**config.mk**
```make
export PLATFORM = ihp-sg13g2
export DESIGN_NAME = instr_fetch
export DESIGN_NICKNAME = d
export VERILOG_FILES = /design/src/rtl/instr_fetch_pkg.sv /design/src/rtl/instr_fetch_op_len_dec.sv /design/src/rtl/instr_fetch.sv
export SDC_FILE = /design/constraint.sdc
export NUM_CORES = 1
export LEC_CHECK = 0
export BUFFER_PORTS_ARGS = -buffer_cell sg13g2_buf_2
export CAP_MARGIN = 10
export CELL_PAD_IN_SITES_DETAIL_PLACEMENT = 1
export CELL_PAD_IN_SITES_GLOBAL_PLACEMENT = 2
export CORE_UTILIZATION = 23
export DETAILED_ROUTE_END_ITERATION = 10
export HOLD_SLACK_MARGIN = 0.02
export PLACE_DENSITY_LB_ADDON = 0.1
export SLEW_MARGIN = 0
export SYNTH_ARGS = -nofsm -noshare
export SYNTH_HDL_FRONTEND = slang
export SYNTH_SLANG_ARGS = --single-unit
```
**constraint.sdc**
```tcl
create_clock -name clk -period 1.63 [get_ports clk]
set_input_delay 0.0815 -clock clk [delete_from_list [all_inputs] [get_ports clk]]
set_output_delay 0.0815 -clock clk [all_outputs]
set_load 0.02 [all_outputs]
```
**src/rtl/instr_fetch_pkg.sv**
```systemverilog
// Shared definitions for the fetch stage: FSM states, opcode encodings and pointer helpers.
package instr_fetch_pkg;

  typedef enum logic [2:0] {
    S_ADDR  = 3'd0,
    S_OPC   = 3'd1,
    S_ARG   = 3'd2,
    S_VALID = 3'd3,
    S_HALT  = 3'd4
  } fetch_state_t;

  // HALT is a one-byte opcode (bit 7 clear)
  localparam logic [7:0] OP_HALT  = 8'h7F;
  localparam int         OPND_BIT = 7;

  function automatic logic [7:0] ptr_inc(input logic [7:0] ptr);
    return ptr + 8'd1;
  endfunction

endpackage

```
**src/rtl/instr_fetch_op_len_dec.sv**
```systemverilog
// Opcode length/halt decoder, purely combinational; shared with the decode stage.
module op_len_dec
  import instr_fetch_pkg::*;
(
  input  logic [7:0] i_opcode,
  output logic       o_has_operand,
  output logic       o_is_halt
);

  assign o_has_operand = i_opcode[OPND_BIT];
  assign o_is_halt     = (i_opcode == OP_HALT);

endmodule

```
**src/rtl/instr_fetch.sv**
```systemverilog
// Fetch stage: reads opcode/operand from a synchronous ROM and presents them downstream
// over a ready/free handshake; supports jump redirects and HALT.
module instr_fetch
  import instr_fetch_pkg::*;
#(
  parameter logic [7:0] RESET_VEC = 8'h00,
  parameter bit         HALT_EN   = 1'b1
) (
  input  logic       clk,
  input  logic       arst,
  output logic [7:0] rom_addr,
  input  logic [7:0] rom_data,
  input  logic       jmp_en,
  input  logic [7:0] jmp_addr,
  output logic [7:0] PC_,
  output logic [7:0] IR_,
  output logic [7:0] IBR_,
  output logic       rdy_next,
  input  logic       free_next,
  output logic       halted
);

  fetch_state_t r_state;
  logic [7:0]   r_fptr;
  logic [7:0]   r_pc;
  logic [7:0]   r_ir;
  logic [7:0]   r_ibr;
  logic         r_rdy;
  logic         r_halted;

  logic [7:0]   w_dec_op;
  logic         w_has_operand;
  logic         w_is_halt;
  logic         w_xfer;
  logic         w_halt_stop;

  // In S_VALID the presented opcode is examined for HALT; otherwise the fresh ROM byte.
  assign w_dec_op = (r_state == S_VALID) ? r_ir : rom_data;

  op_len_dec u_op_len_dec (
    .i_opcode      (w_dec_op),
    .o_has_operand (w_has_operand),
    .o_is_halt     (w_is_halt)
  );

  assign w_xfer      = r_rdy && free_next;
  assign w_halt_stop = HALT_EN && w_is_halt;

  always_ff @(posedge clk) begin
    if (arst) begin
      r_state  <= S_ADDR;
      r_fptr   <= RESET_VEC;
      r_pc     <= 8'h00;
      r_ir     <= 8'h00;
      r_ibr    <= 8'h00;
      r_rdy    <= 1'b0;
      r_halted <= 1'b0;
    end else if (jmp_en) begin
      // Redirect: presented fields are left as-is; a coincident transfer has already happened.
      r_state  <= S_ADDR;
      r_fptr   <= jmp_addr;
      r_rdy    <= 1'b0;
      r_halted <= 1'b0;
    end else begin
      case (r_state)
        S_ADDR: begin
          r_fptr  <= ptr_inc(r_fptr);
          r_state <= S_OPC;
        end
        S_OPC: begin
          r_ir <= rom_data;
          if (w_has_operand) begin
            r_fptr  <= ptr_inc(r_fptr);
            r_state <= S_ARG;
          end else begin
            r_ibr   <= 8'h00;
            r_pc    <= r_fptr;
            r_rdy   <= 1'b1;
            r_state <= S_VALID;
          end
        end
        S_ARG: begin
          r_ibr   <= rom_data;
          r_pc    <= r_fptr;
          r_rdy   <= 1'b1;
          r_state <= S_VALID;
        end
        S_VALID: begin
          // rom_addr sits on fptr here, so the next opcode is already being read.
          if (w_xfer) begin
            r_rdy <= 1'b0;
            if (w_halt_stop) begin
              r_halted <= 1'b1;
              r_state  <= S_HALT;
            end else begin
              r_fptr  <= ptr_inc(r_fptr);
              r_state <= S_OPC;
            end
          end
        end
        S_HALT: begin
          r_rdy <= 1'b0;
        end
        default: begin
          r_state <= S_ADDR;
          r_rdy   <= 1'b0;
        end
      endcase
    end
  end

  assign rom_addr = r_fptr;
  assign PC_      = r_pc;
  assign IR_      = r_ir;
  assign IBR_     = r_ibr;
  assign rdy_next = r_rdy;
  assign halted   = r_halted;

endmodule

```
# Yosys cells after proc, flatten, opt, wreduce, memory -nomap -nowiden
# Index checks and enable logic that the tools add are counted.
[totals]
wordCells = 49
input_bits = 20
register_bits = 37
[classes]
n_reduce_logical = 11
bitwise = 3
n_mux = 17
n_addsub = 1
eq_ne = 10
[ops]
columns = ["cell", "count"]
rows = [
  ["8-bit two-way mux", 7],
  ["8-bit one-hot mux with 2 select lines", 2],
  ["8-bit one-hot mux with 3 select lines", 1],
  ["3-bit one-hot mux with 5 select lines", 1],
  ["3-bit AND reduction", 3],
  ["8-bit by 1-bit adder with 8-bit output, second input constant", 1],
  ["8-bit by 7-bit == test with 1-bit output, second input constant", 1],
  ["3-bit by 2-bit == test with 1-bit output, second input constant", 2],
  ["3-bit two-way mux", 2],
  ["3-bit != test, second input constant", 2],
  ["2-bit != test, second input constant", 2],
  ["1-bit one-hot mux with 4 select lines", 1],
  ["2-bit AND reduction", 2],
  ["4-bit AND reduction", 1],
  ["4-bit nonzero test", 1],
  ["3-bit by 1-bit == test with 1-bit output, second input constant", 1],
  ["3-bit == test, second input constant", 1],
  ["3-bit logical NOT", 1],
  ["1-bit two-way mux", 3],
  ["3-bit by 2-bit != test with 1-bit output, second input constant", 1],
  ["1-bit NOT", 3],
  ["2-bit nonzero test", 1],
  ["2-bit OR reduction", 1],
  ["1-bit logical AND", 1],
]

# Logic depth before layout (Yosys ltp)
# Gate-level depths: netlist of run 1.
[depth]
word_depth = 7
depth_mapped = 8
mapped_depth_nobuf = 5

# By module
# Synthesis of run 1 repeated with hierarchy kept, for this count alone.
[unflattened]
cells_unflattened = 209
hier_area_um2 = 3460.1
[by_module_without_submodules]
columns = ["module", "area_each_um2", "cells_per_inst", "n_inst", "seq_area_each_um2"]
rows = [
  ["instr_fetch", 3407.4, 204, 1, 1812.6],
  ["op_len_dec", 52.6, 5, 1, 0.0],
]

# Least setup slack after synthesis of run 1
# No wires, ideal clock.
[synth_path]
kind = "reg-to-reg"
from = "register r_state[0]"
to = "register r_fptr[1] (netlist: rom_addr[1])"
stages_incl_launch_ff = 8
synth_period_minus_slack_ps = 1177
setup_slack_ps = 453
n_path_buf = 2
required_time_ps = 1495
arrival_time_ps = 1043
setup_time_ps = 135
cell_sequence = "dfrbpq_1 > buf_8 > nand4_1 > or2_1 > o21ai_1 > buf_8 > a21oi_1 > nor4_2"
[synth_via]
elab_chain_len = 5
elab_cells_between_ends = 12
cone_classes = "eq/ne (6); mux (3); reduce/logical (3)"
[synth_rtl]
columns = ["element", "line", "rtl"]
rows = [
  ["start: declaration", "instr_fetch.sv:23", "fetch_state_t r_state;"],
  ["start signal: assignment", "instr_fetch.sv:51", "r_state <= S_ADDR;"],
  ["start signal: assignment", "instr_fetch.sv:60", "r_state <= S_ADDR;"],
  ["start signal: assignment", "instr_fetch.sv:68", "r_state <= S_OPC;"],
  ["3-bit by 2-bit == test with 1-bit output", "instr_fetch.sv:38, instr_fetch.sv:65", ""],
  ["8-bit two-way mux", "instr_fetch.sv:38", "assign w_dec_op = (r_state == S_VALID) ? r_ir : rom_data;"],
  ["8-bit by 7-bit == test with 1-bit output", "instr_fetch_op_len_dec.sv:11", "assign o_is_halt = (i_opcode == OP_HALT);"],
  ["3-bit != test (no line)", "--", ""],
  ["4-bit AND reduction (no line)", "--", ""],
  ["end signal: assignment", "instr_fetch.sv:61", "r_fptr <= jmp_addr;"],
  ["end signal: assignment", "instr_fetch.sv:67", "r_fptr <= ptr_inc(r_fptr);"],
  ["end signal: assignment", "instr_fetch.sv:73", "r_fptr <= ptr_inc(r_fptr);"],
  ["end: declaration", "instr_fetch.sv:24", "logic [7:0] r_fptr;"],
]
# Parallel ways exist; a longest one is shown, timed or not.
# A chain may end at the register's enable or synchronous reset.

# Worst setup path in the final report of run 1
[layout_path]
from = "register r_ir[5] (netlist: IR_[5])"
to = "register r_fptr[7] (netlist: rom_addr[7])"
[layout_via]
elab_chain_len = 4
[layout_rtl]
columns = ["element", "line", "rtl"]
rows = [
  ["start: declaration", "instr_fetch.sv:26", "logic [7:0] r_ir;"],
  ["start signal: assignment", "instr_fetch.sv:71", "r_ir <= rom_data;"],
  ["8-bit two-way mux", "instr_fetch.sv:38", ""],
  ["8-bit by 7-bit == test with 1-bit output", "instr_fetch_op_len_dec.sv:11", ""],
  ["3-bit != test (no line)", "--", ""],
  ["4-bit AND reduction (no line)", "--", ""],
]
# Every way passes these cells.

==> results.txt, run 1 <==
The kind of start point of the critical path is a flip-flop. Once detailed placement completed, the half-perimeter wirelength came to 6500 um. The number of antenna violations at the first check in global routing is 0. The largest fanout on the critical path is 6. The slew at the pin closest to its max-slew limit came out at 292 ps. For this run, the number of standard cells in the final layout without fillers is between 300 and 400. The clock latency of the later-clocked register in the worst-skew pair came out at approximately 240 ps. The overall via count from detail_route came out at 1,716. The internal reg-to-reg setup slack came out at about 230 ps.

The hold violation total from the final report is 0. The buffers plus inverters on the worst setup path is 1. The floorplan step defined a die boundary enclosing between 20,000 and 25,000 um2.

The initial utilization of the core area, before any placement, comes to 0.241. The largest total area in the synthesized netlist belongs to dfrbpq_1. The leakage dissipation is approximately 600 nW. The share of synthesized area in the top cell type comes to 0.527. The chip height is approximately 160 um.

The final clock period utilization by the worst path is 0.860. The number of remaining DRC errors came out at 0. The layout net count is between 300 and 400. Traced cell by cell, the critical path runs through nand4_1, nor4_1, o21ai_1, buf_1, and4_1, nor4_2. Clock-pin slew was measured on the worst setup and hold paths at ~40 ps. The terminating pin of the worst hold path is PC_[3]$_SDFFE_PP0P_.

Counting tap cells, the placed design contains a total of 308 instances. The tool flagged a number of max-cap violations equal to 0. The largest individual stage delay along the critical path comes from the cell nor4_1.

The first routing iteration left between 50 and 60 violations. The number of register bits inferred by synthesis came out at 37. The number of max-fanout violations in the final report came out at 0. The startpoint identified for the worst hold timing path is arst. For the finished layout, the period the worst path requires is between 1000 and 1500 ps. During tapcell insertion the tool placed 0 well taps. The overall power is 1.88 mW. The number of cells produced by synthesis came out at between 200 and 250. The worst register-to-register path begins at IR_[5]$_SDFFE_PP0P_. The clock tree from TritonCTS is done. The core box area is between 10,000 and 15,000 um2. The signal arrival time at the worst endpoint came out at about 1500 ps. The weighted congestion reported at the end of routability-driven placement came out at 0.485. The highest cell delay on the worst timing path came out at 270 ps.

By area the synthesized netlist is led by dfrbpq_1, nand2_1, a21oi_1. The critical path class is reg -> reg. Dividing the detail-routed wire length by the instance count gives roughly 25 um. The cell area after placement is 4170 um2.

The number of clock sinks seen by CTS came out at 37. Counting the buffers created by CTS gives 9. The capture point of the worst reg-to-reg path is rom_addr[7]$_SDFFE_PP0P_. The first global-routing pass estimated around 13,000 um of wire.

The I/O pin count is 54. The required time of the critical path came out at between 1500 and 2000 ps. Tracing the worst setup path back leads to its startpoint at IR_[5]$_SDFFE_PP0P_. The flow ran to the end, and the final reports show no timing, DRC or antenna violations. In this run the mean area of a mapped cell was about 16 um2. In the synthesized netlist the dominant register cell turns out to be dfrbpq_1.

The number of cell rows is 31. The number of stages on the worst hold path is 2. The number of failing setup endpoints in the final timing report is 0.

The final clock skew came out at between 6 and 7 ps. The maximum vdd drop is 0.00441 V. Compared with the post-synthesis result, the final layout area differs by 30.4%. At the end of the flow the core is filled with cells to 0.314. The worst slack at placement came out at between 200 and 250 ps. The element type at the critical path end is a flip-flop.

The number of iterations in the first detailed-routing pass came out at 4. The quantity of I/O buffers inserted on ports is 53. The cell count of the worst reg-to-reg path came out at 6. The total standard cell area after synthesis came out at between 3000 and 4000 um2. The max-slew headroom at the worst pin is 0.883.

The number of gates resized after cts came out at 0. In this run the clock root is driven by a buf_4. For this run, the total global-route usage over all layers was measured as 0.0479. The total overflow left after global routing is 0. From left edge to right edge, the die measures roughly 160 um. The count of unique library cells instantiated by Yosys came out at 25. Grouping stages by cell kind, the critical path spends the most delay in simple AND/OR/NAND/NOR gates. Of the cells placed in the final design, the portion with a size suffix greater than 1 is 0.209. The worst-case clock buffer depth came out at 2.

The path class of the tightest hold or removal check is in -> reg. The total inserted antenna cells is 0. The via count of the first global-routing pass came out at roughly 1,900. The share of the Yosys chip area taken by registers is 0.527.

The maximum frequency from static timing analysis is a little over 700 MHz. For this run, the number of Yosys warnings is 1. For this design the ratio of total power to cell area is 419 nW/um2. Setup repair after global routing left no endpoint under its margin. The CTS H-tree depth is 3.

The via-per-instance ratio came out at around 5.2. The sum of negative setup slack came out at 0 ps. The count of nets left with antenna violations once routing finished came out at 0.

The total routed wirelength is ~8300 um. The worst-case hold slack is approximately 33 ps. The final cell area excluding filler cells came out at approximately 4500 um2. The max-slew violation count came out at 0. The largest net degree at the start of global routing came out at 9.

The slack of the critical path came out at approximately 230 ps.
[power breakdown]
group | switching [mW] | internal, mW
clock | 0.233 | 0.208
sequential | 0.0202 | 1.26
combinational | 0.0932 | 0.0677
total | 0.346 | 1.53
[metal layers]
metal	wire, um	global-route usage	vias up
Metal1	-	-	953
Metal2	4740	0.124	754
Metal3	3530	0.0731	9
Metal4	69	0	0
Metal5	0	0	-
[layout by cell type, fill, tap and decap left out, drive strengths merged]
master,n
a22oi,2
inv,9
nor3,5
nand4,3
o21ai,15
a21oi,24
tiehi,37
a21o,2
dfrbpq,37
dlygate4sd3,10
and3,1
nand3,11
and4,6
buf,79
and2,4
nand2b,2
nor4,7
or2,7
nor2,15
nand3b,1
nand2,50
xnor2,1
nor2b,2
[cell families (layout without fill, tap and decap cells)]
group	after synthesis	after routing	share of synthesized area
and+or+nand+nor	114	114	0.302
AOI/OAI and AO/OA	43	43	0.117
DFF	37	37	0.527
buffers and inverters	19	98	0.0475
xor gates and xnor gates	1	1	0.00422
other	1	37	0.00211
[layout make-up]
class | instances | area, um2
Fill cell | 1073 | 9800
Sequential cell | 37 | 1810
Clock buffer | 9 | 131
Tie cell | 37 | 269
Inverter | 6 | 32.7
Timing Repair Buffer | 80 | 769
Clock inverter | 3 | 16.3
Multi-Input combinational cell | 158 | 1460
[worst max path at each step]
stage,to,cells past startpoint
2_1_floorplan,rom_addr[1]$_SDFFE_PP0P_,7
3_3_place_gp,rom_addr[7]$_SDFFE_PP0P_,6
3_5_place_dp,rom_addr[7]$_SDFFE_PP0P_,6
4_1_cts,rom_addr[7]$_SDFFE_PP0P_,6
5_1_grt,rom_addr[7]$_SDFFE_PP0P_,6
6_report,rom_addr[7]$_SDFFE_PP0P_,6
[timing repair]
item	4_1_cts	5_1_grt
hold endpoints to repair	10	3
setup buffers	0	0
hold buffers	7	3
[synth_stat cells (2+ instances only)]
master	instances
inv_1	6
nand2_1	50
o21ai_1	15
a21oi_1	24
nand3_1	11
nand4_1	3
nand2b_1	2
and2_1	4
and4_1	6
dfrbpq_1	37
nor2_1	15
a22oi_1	2
nor3_1	5
buf_1	9
nor2b_1	2
buf_8	2
nor4_2	6
buf_2	2
or2_1	7
a21o_1	2
[state kept, by name (all words and copies together) (netlist names)]
name and count:
r_state 3, rom_addr 8, rdy_next 1, PC_ 8
halted 1, IR_ 8, IBR_ 8
Note: power is estimated with default switching activity, not from simulation.
==> run 2: changes to the inputs <==
==> constraint.sdc (replaced) <==
create_clock -name clk -period 1.3 [get_ports clk]
set_input_delay 0.065 -clock clk [delete_from_list [all_inputs] [get_ports clk]]
set_output_delay 0.065 -clock clk [all_outputs]
set_load 0.02 [all_outputs]
==> run 2 against run 1 <==
Effect of this change: core utilization grew 0.79 points; clock power grew 25%; total power grew 26%; register-to-register slack lost 97 ps; highest routed layer unchanged.
==> results.txt, run 2 (synthesis results as in run 1) <==
The flow ran to the end, and the final reports show no timing, DRC or antenna violations. The width of the die is 157 um. In this run, CTS created clock tree buffers numbering 9. Leaving out fill and tap cells, the most frequent cell in the layout is buf_2.

The clock tree from TritonCTS is done. The cell area after placement came out at ~4200 um2. The worst-case clock buffer depth came out at 2. The placed wire-length estimate after detailed placement is between 6000 and 7000 um. The starting density of the core came out at 0.241. The slack of the critical path is between 100 and 150 ps.

The worst slack at placement came out at around 25 ps. Compared with the post-synthesis result, the final layout area differs by 33.7%. The number of placed instances, taps included, is ~320.

The endpoint identified for the worst register-to-register timing path is rom_addr[6]$_SDFFE_PP0P_. The number of max-fanout violations in the final report is 0. The worst setup path is captured at a flip-flop. The number of tap instances is 0. After the first detailed-routing iteration, the DRC count stood at just over 80. The slew at the pin closest to its max-slew limit is around 260 ps. Setup repair after global routing left no endpoint under its margin. The signal on the critical path passes through nand4_1, nor4_2, o21ai_1, buf_2, buf_1, and3_1, nor4_2. The area of the die is ~25,000 um2. The via-per-instance ratio is between 5 and 6. The kind of start point of the critical path is a flip-flop.

The type of the tightest min-delay check is in -> reg. In this design, the stage delay of the slowest critical-path cell is around 190 ps. After the flow finishes, the layout carries non-filler instances totaling about 340.

The number of failing setup endpoints in the final timing report is 0. The analysis attributes to cell leakage a power of 592 nW. The number of cell rows is 31. Port buffering added 53 buffers.

0 antenna diodes ended up in the layout. The cell repeated most along the worst path is nor4_2. The wire length on Metal4 is 31 um. The final cell area excluding filler cells is approximately 4600 um2. The via count of the first global-routing pass is 1,956.

The number of iterations in the first detailed-routing pass is 4. Across all hold checks on the routed design, the worst slack comes to 35.5 ps. From bottom edge to top edge, the die measures roughly 160 um. The worst register-to-register path has a setup slack of about 130 ps. Measured on the finished design, the core utilization comes to 0.322. Derived from the worst setup path, the maximum achievable clock frequency is between 800 and 900 MHz. The core region is ~14,000 um2. Counting I/O delays and the setup requirement, the final critical path takes 1170 ps. The signal arrival time at the worst endpoint came out at between 1000 and 1500 ps. Of the cells placed in the final design, the portion with a size suffix greater than 1 is 0.226. The clock net in this run drives a total of 37 sinks.

The detailed-routed wire length on Metal3 is roughly 3500 um. The detail-routed net length per standard cell is ~25 um. The hold violation total from the final report came to 0. The final clock period utilization by the worst path is 0.899. In this run the count of I/O pins placed on the die edge is 54. The post-route Metal2 wirelength is just under 5000 um. After the last flow step, the layout net total stands at 360.

The worst setup path is of the reg -> reg kind. The first global-routing pass estimated 13,200 um of wire. For this design the ratio of total power to cell area is a little over 500 nW/um2. The total routing resource utilization after global routing came out at 0.0491. The total global routing overflow is 0.

The critical-path cell with the highest stage delay is dfrbpq_2. The weighted congestion reported at the end of routability-driven placement is 0.480. In the layout the commonest cells are buf_2, nand2_1, tiehi, dfrbpq_1. Of all nets on the critical path, the largest fanout is 8. Across the run, the number of max-cap violations was 0.

The launching point of the worst reg2reg path is IR_[3]$_SDFFE_PP0P_. In the routed design, unresolved DRC markers number 0. The buffers plus inverters on the worst setup path came out at 2. Across the VDD grid, the largest voltage drop is 0.00458 V.

CTS placed an instance of buf_4 at the clock tree root. The final clock skew came out at between 9 and 10 ps. The max-slew headroom at the worst pin is 0.895. The most critical setup path has its startpoint at IR_[3]$_SDFFE_PP0P_. The overall power came out at approximately 2.4 mW.

The total routed wirelength came out at around 8500 um. Entering global routing, the biggest net connects 9 pins. The number of antenna violations at the first check in global routing came out at 0. The remaining number of nets flagged by the antenna check after routing came out at 0. The clock transition at the registers of the reported paths came out at 50 ps. The max-slew violation count came to 0. In this run the worst setup path terminates at rom_addr[6]$_SDFFE_PP0P_. Setup total negative slack on the finished layout was measured at 0 ps. The clock latency of the later-clocked register in the worst-skew pair came out at 240 ps. On the critical path the largest part of the delay comes from simple AND/OR/NAND/NOR gates. The required time of the critical path is ~1400 ps. The logic depth of the worst setup path including buffers came out at 7.

The overall via count from detail_route is about 1,800. The worst register-to-register path has a depth of 7. The clock tree synthesis step divided the H-tree into 3 levels.
## run 2: routing by layer
layer,share of wire,GRT usage,vias up
Metal1,-,-,980
Metal2,0.58,0.126,773
Metal3,0.42,0.0761,4
Metal4,0.0037,0,0
Metal5,0,0,-
## run 2: worst min path at each step
| stage | start | end | cells after the start |
|---|---|---|---|
| 2_1_floorplan | jmp_addr[0] | rom_addr[0]$_SDFFE_PP0P_ | 2 |
| 3_3_place_gp | jmp_addr[0] | rom_addr[0]$_SDFFE_PP0P_ | 3 |
| 3_5_place_dp | jmp_addr[0] | rom_addr[0]$_SDFFE_PP0P_ | 3 |
| 4_1_cts | jmp_addr[2] | rom_addr[2]$_SDFFE_PP0P_ | 3 |
| 5_1_grt | jmp_addr[7] | rom_addr[7]$_SDFFE_PP0P_ | 3 |
| 6_report | jmp_addr[4] | rom_addr[4]$_SDFFE_PP0P_ | 3 |
## run 2: report_power, final
part	internal (mW)	total, mW	switching, mW
clock	0.261	0.550	0.288
sequential	1.58	1.61	0.0260
combinational	0.0907	0.210	0.120
total	1.93	2.37	0.434
## run 2: what timing repair did
item,CTS,global route
gates resized for setup,0,6
endpoints found under the hold margin,15,1
setup buffers,0,2
hold buffers,10,1
setup endpoints to repair,0,23
## run 2: final cells by class
class / instances / area [um2]
clock buffer: 9 / 131
clock inverter: 3 / 16.3
fill: 1075 / 9690
inverter: 6 / 32.7
multi-input combinational: 158 / 1470
sequential: 37 / 1820
tie: 37 / 269
timing repair buffer: 91 / 862
## run 2: tightest hold or removal path: cells and delay by family
kind,cells,cell delay (ps)
buffers and inverters,1,60
and+or+nand+nor,2,110
==> run 3: changes to the inputs <==
--- a/config.mk
+++ b/config.mk
@@ -10,9 +10,11 @@
 export CELL_PAD_IN_SITES_DETAIL_PLACEMENT = 1
 export CELL_PAD_IN_SITES_GLOBAL_PLACEMENT = 2
 export CORE_UTILIZATION = 23
+export CTS_CLUSTER_DIAMETER = 40
 export DETAILED_ROUTE_END_ITERATION = 10
 export HOLD_SLACK_MARGIN = 0.02
 export PLACE_DENSITY_LB_ADDON = 0.1
+export RECOVER_POWER = 100
 export SLEW_MARGIN = 0
 export SYNTH_ARGS = -nofsm -noshare
 export SYNTH_HDL_FRONTEND = slang
==> run 3 against run 2 <==
Effect of this change: sequential share of layout area up 0.67 points; fmax down 1.0%; setup slack worse by 12 ps; global-route usage unchanged; routed wire length about the same; clock power about the same; highest routed layer is now Metal3; flip-flop and latch count unchanged; first-iteration DRC count down 13%; cell area down 1.7%; core utilization down 0.53 points; largest power group unchanged.
==> results.txt, run 3 (synthesis results as in run 1) <==
The die covers about 25,000 um2. The signal arrival time at the worst endpoint came out at approximately 1300 ps. The number of antenna violations at the first check in global routing came out at 0. Detailed routing placed a total of 0 um of wire on Metal4. The remaining number of nets flagged by the antenna check after routing is 0. The largest net degree at the start of global routing came out at 9.

The slack of the critical path came out at between 100 and 150 ps. The worst-case clock buffer depth came out at 2. The power per cell area is ~520 nW/um2. Port buffering added 53 buffers. The I/O pin count is 54. The number of cell rows is 31. The leakage dissipation is 592 nW.

Traced cell by cell, the critical path runs through buf_1, nand2b_1, o21ai_1, and2_2, buf_1, nand2_1, a21oi_1. From left edge to right edge, the die measures between 150 and 200 um. On the final layout, the worst clock skew is 10.5 ps. The final layout contains 360 nets. The register cell area after layout is ~1800 um2. The worst hold path belongs to the class in -> reg. The number of failing setup endpoints in the final timing report is 0. The total routed wirelength came out at roughly 8500 um.

The most common cell after layout, fill and taps aside is buf_1. The number of remaining DRC errors is 0. The highest cell delay on the worst timing path is 230 ps. The initial detailed-routing violation count is just over 70.

The clock tree from TritonCTS is done. The flow ran to the end, and the final reports show no timing, DRC or antenna violations. The post-route Metal2 wirelength came out at a little under 5000 um.

The detailed-routed wire length on Metal3 came out at between 3000 and 4000 um. The overall via count from detail_route is around 1,800. The required time of the critical path came out at roughly 1400 ps. The via count of the first global-routing pass is between 1,500 and 2,000. The cell family contributing the most delay on the critical path is simple AND/OR/NAND/NOR gates. The flow inserted 0 tap cells. The finished layout holds about 340 standard cells, fillers aside. Measured on the finished design, the core utilization comes to 0.316.

The number of max-fanout violations in the final report was 0. After detailed routing, no signal wire sits above Metal3. Setup repair after global routing left no endpoint under its margin. The repair_antennas step left the layout with diodes totalling 0. Clock tree synthesis inserted a total of 9 buffers. The worst-case hold slack is between 15 and 20 ps.

The kind of start point of the critical path is a flip-flop. The number of clock sinks seen by CTS is 37. The placed instance count came out at between 300 and 400. The critical path in this run is classified as reg -> reg. Of all nets on the critical path, the largest fanout is 8. The first detailed-routing pass ran for 3 iterations. For the worst-skew pair, the clock arrives at the later sink with an insertion delay of ~240 ps.

For the pin with the worst max-slew slack, the measured transition is 265 ps. The max-cap violation count came out at 0. The total routing resource utilization after global routing came out at 0.0491. The critical path contains buffers and inverters numbering 2 combined. The area added between synthesis and finish is 31.5%.

Once detailed placement completed, the half-perimeter wirelength came to roughly 6500 um. The maximum frequency from static timing analysis is 847 MHz. The max-slew headroom at the worst pin is 0.894. The first-pass GRT wire length is 13,200 um. The sum of negative setup slack is 0 ps.

The root buffer cell is buf_4. In the layout the commonest cells are buf_1, nand2_1, tiehi, dfrbpq_1, a21oi_1. The worst setup path is captured at a flip-flop. The maximum vdd drop came out at about 0.004 V. The final clock period utilization by the worst path came out at 0.908.

The shortest clock period the worst path allows after layout is between 1000 and 1500 ps. The total global routing overflow is 0. In the routed layout, each cell is associated on average with a via count of between 5 and 6. The chip height came out at about 160 um. The detail-routed net length per standard cell is 24.9 um. The starting density of the core came out at 0.241. The max-slew violation count is 0. Prior to clock tree synthesis, the placed netlist has a worst setup slack of between 20 and 30 ps.

The weighted congestion reported at the end of routability-driven placement came out at roughly 0.48. The filler cell count in the final layout is roughly 1,100. The share of cells above drive strength 1 came out at 0.117. The largest individual stage delay along the critical path comes from the cell dfrbpq_2. The hold violation total from the final report was 0. The core box area came out at 14,300 um2.

Clock-pin slew was measured on the worst setup and hold paths at roughly 40 ps. The CTS H-tree depth came out at 3. The multi-input logic area is about 1500 um2. By instance count, the cell type seen most on the critical path is buf_1.
==> run 3: changes by cell type in the layout (fill, tap and decap cells not counted) <==
cell    change
buf_1      +36
buf_2      -36
nor4_1      +1
nor4_2      -1
==> run 3: final timing paths <==
check,from,endpoint,slack [ps],cells past startpoint
worst min-delay path,jmp_addr[4],rom_addr[4]$_SDFFE_PP0P_,20,3
worst max register to register,r_state[0]$_SDFFE_PP0P_,PC_[1]$_SDFFE_PP0P_,120,7
worst min register to register,halted$_SDFFE_PP0P_,halted$_SDFFE_PP0P_,290,2
worst max-delay path,r_state[0]$_SDFFE_PP0P_,PC_[1]$_SDFFE_PP0P_,120,7
==> run 3: tightest hold or removal path: stages <==
cell	delay [ps]
buf_2	60
nor2_1	50
nor4_1	40
==> run 3: metal layers <==
layer	GRT usage	up-vias
Metal3	0.0761	0
Metal4	0	0
Metal2	0.126	773
Metal1	-	978
Metal5	0	-
==> run 3: through the flow <==
| step | power [mW] | instance area (um2) |
|---|---|---|
| final | 2.36 | 4520 |
| after global routing | 2.47 | 4520 |
| after CTS | 2.39 | 4550 |
| after detailed placement | 1.82 | 4240 |
| after global placement | 1.82 | 4240 |
| after floorplan | 1.73 | 3700 |
==> run 3: power breakdown <==
part / switching [mW] / internal (mW)
Clock: 0.292 / 0.261
Sequential: 0.0255 / 1.58
Combinational: 0.119 / 0.0834
Total: 0.437 / 1.92
==> run 3: timing repair <==
action	CTS	global route
resized for setup	0	6
hold endpoints to repair	15	1
hold buffers	10	1
setup buffers	0	2
endpoints found under the setup margin	0	23
==> run 3: final cells by class <==
cell class	instances	area share
clock inverters	3	0.00361
flip-flops and latches	37	0.402
clock buffers	9	0.0289
repair buffers	91	0.176
multi-input cells	158	0.322
inverters	6	0.00722
tie cells	37	0.0594
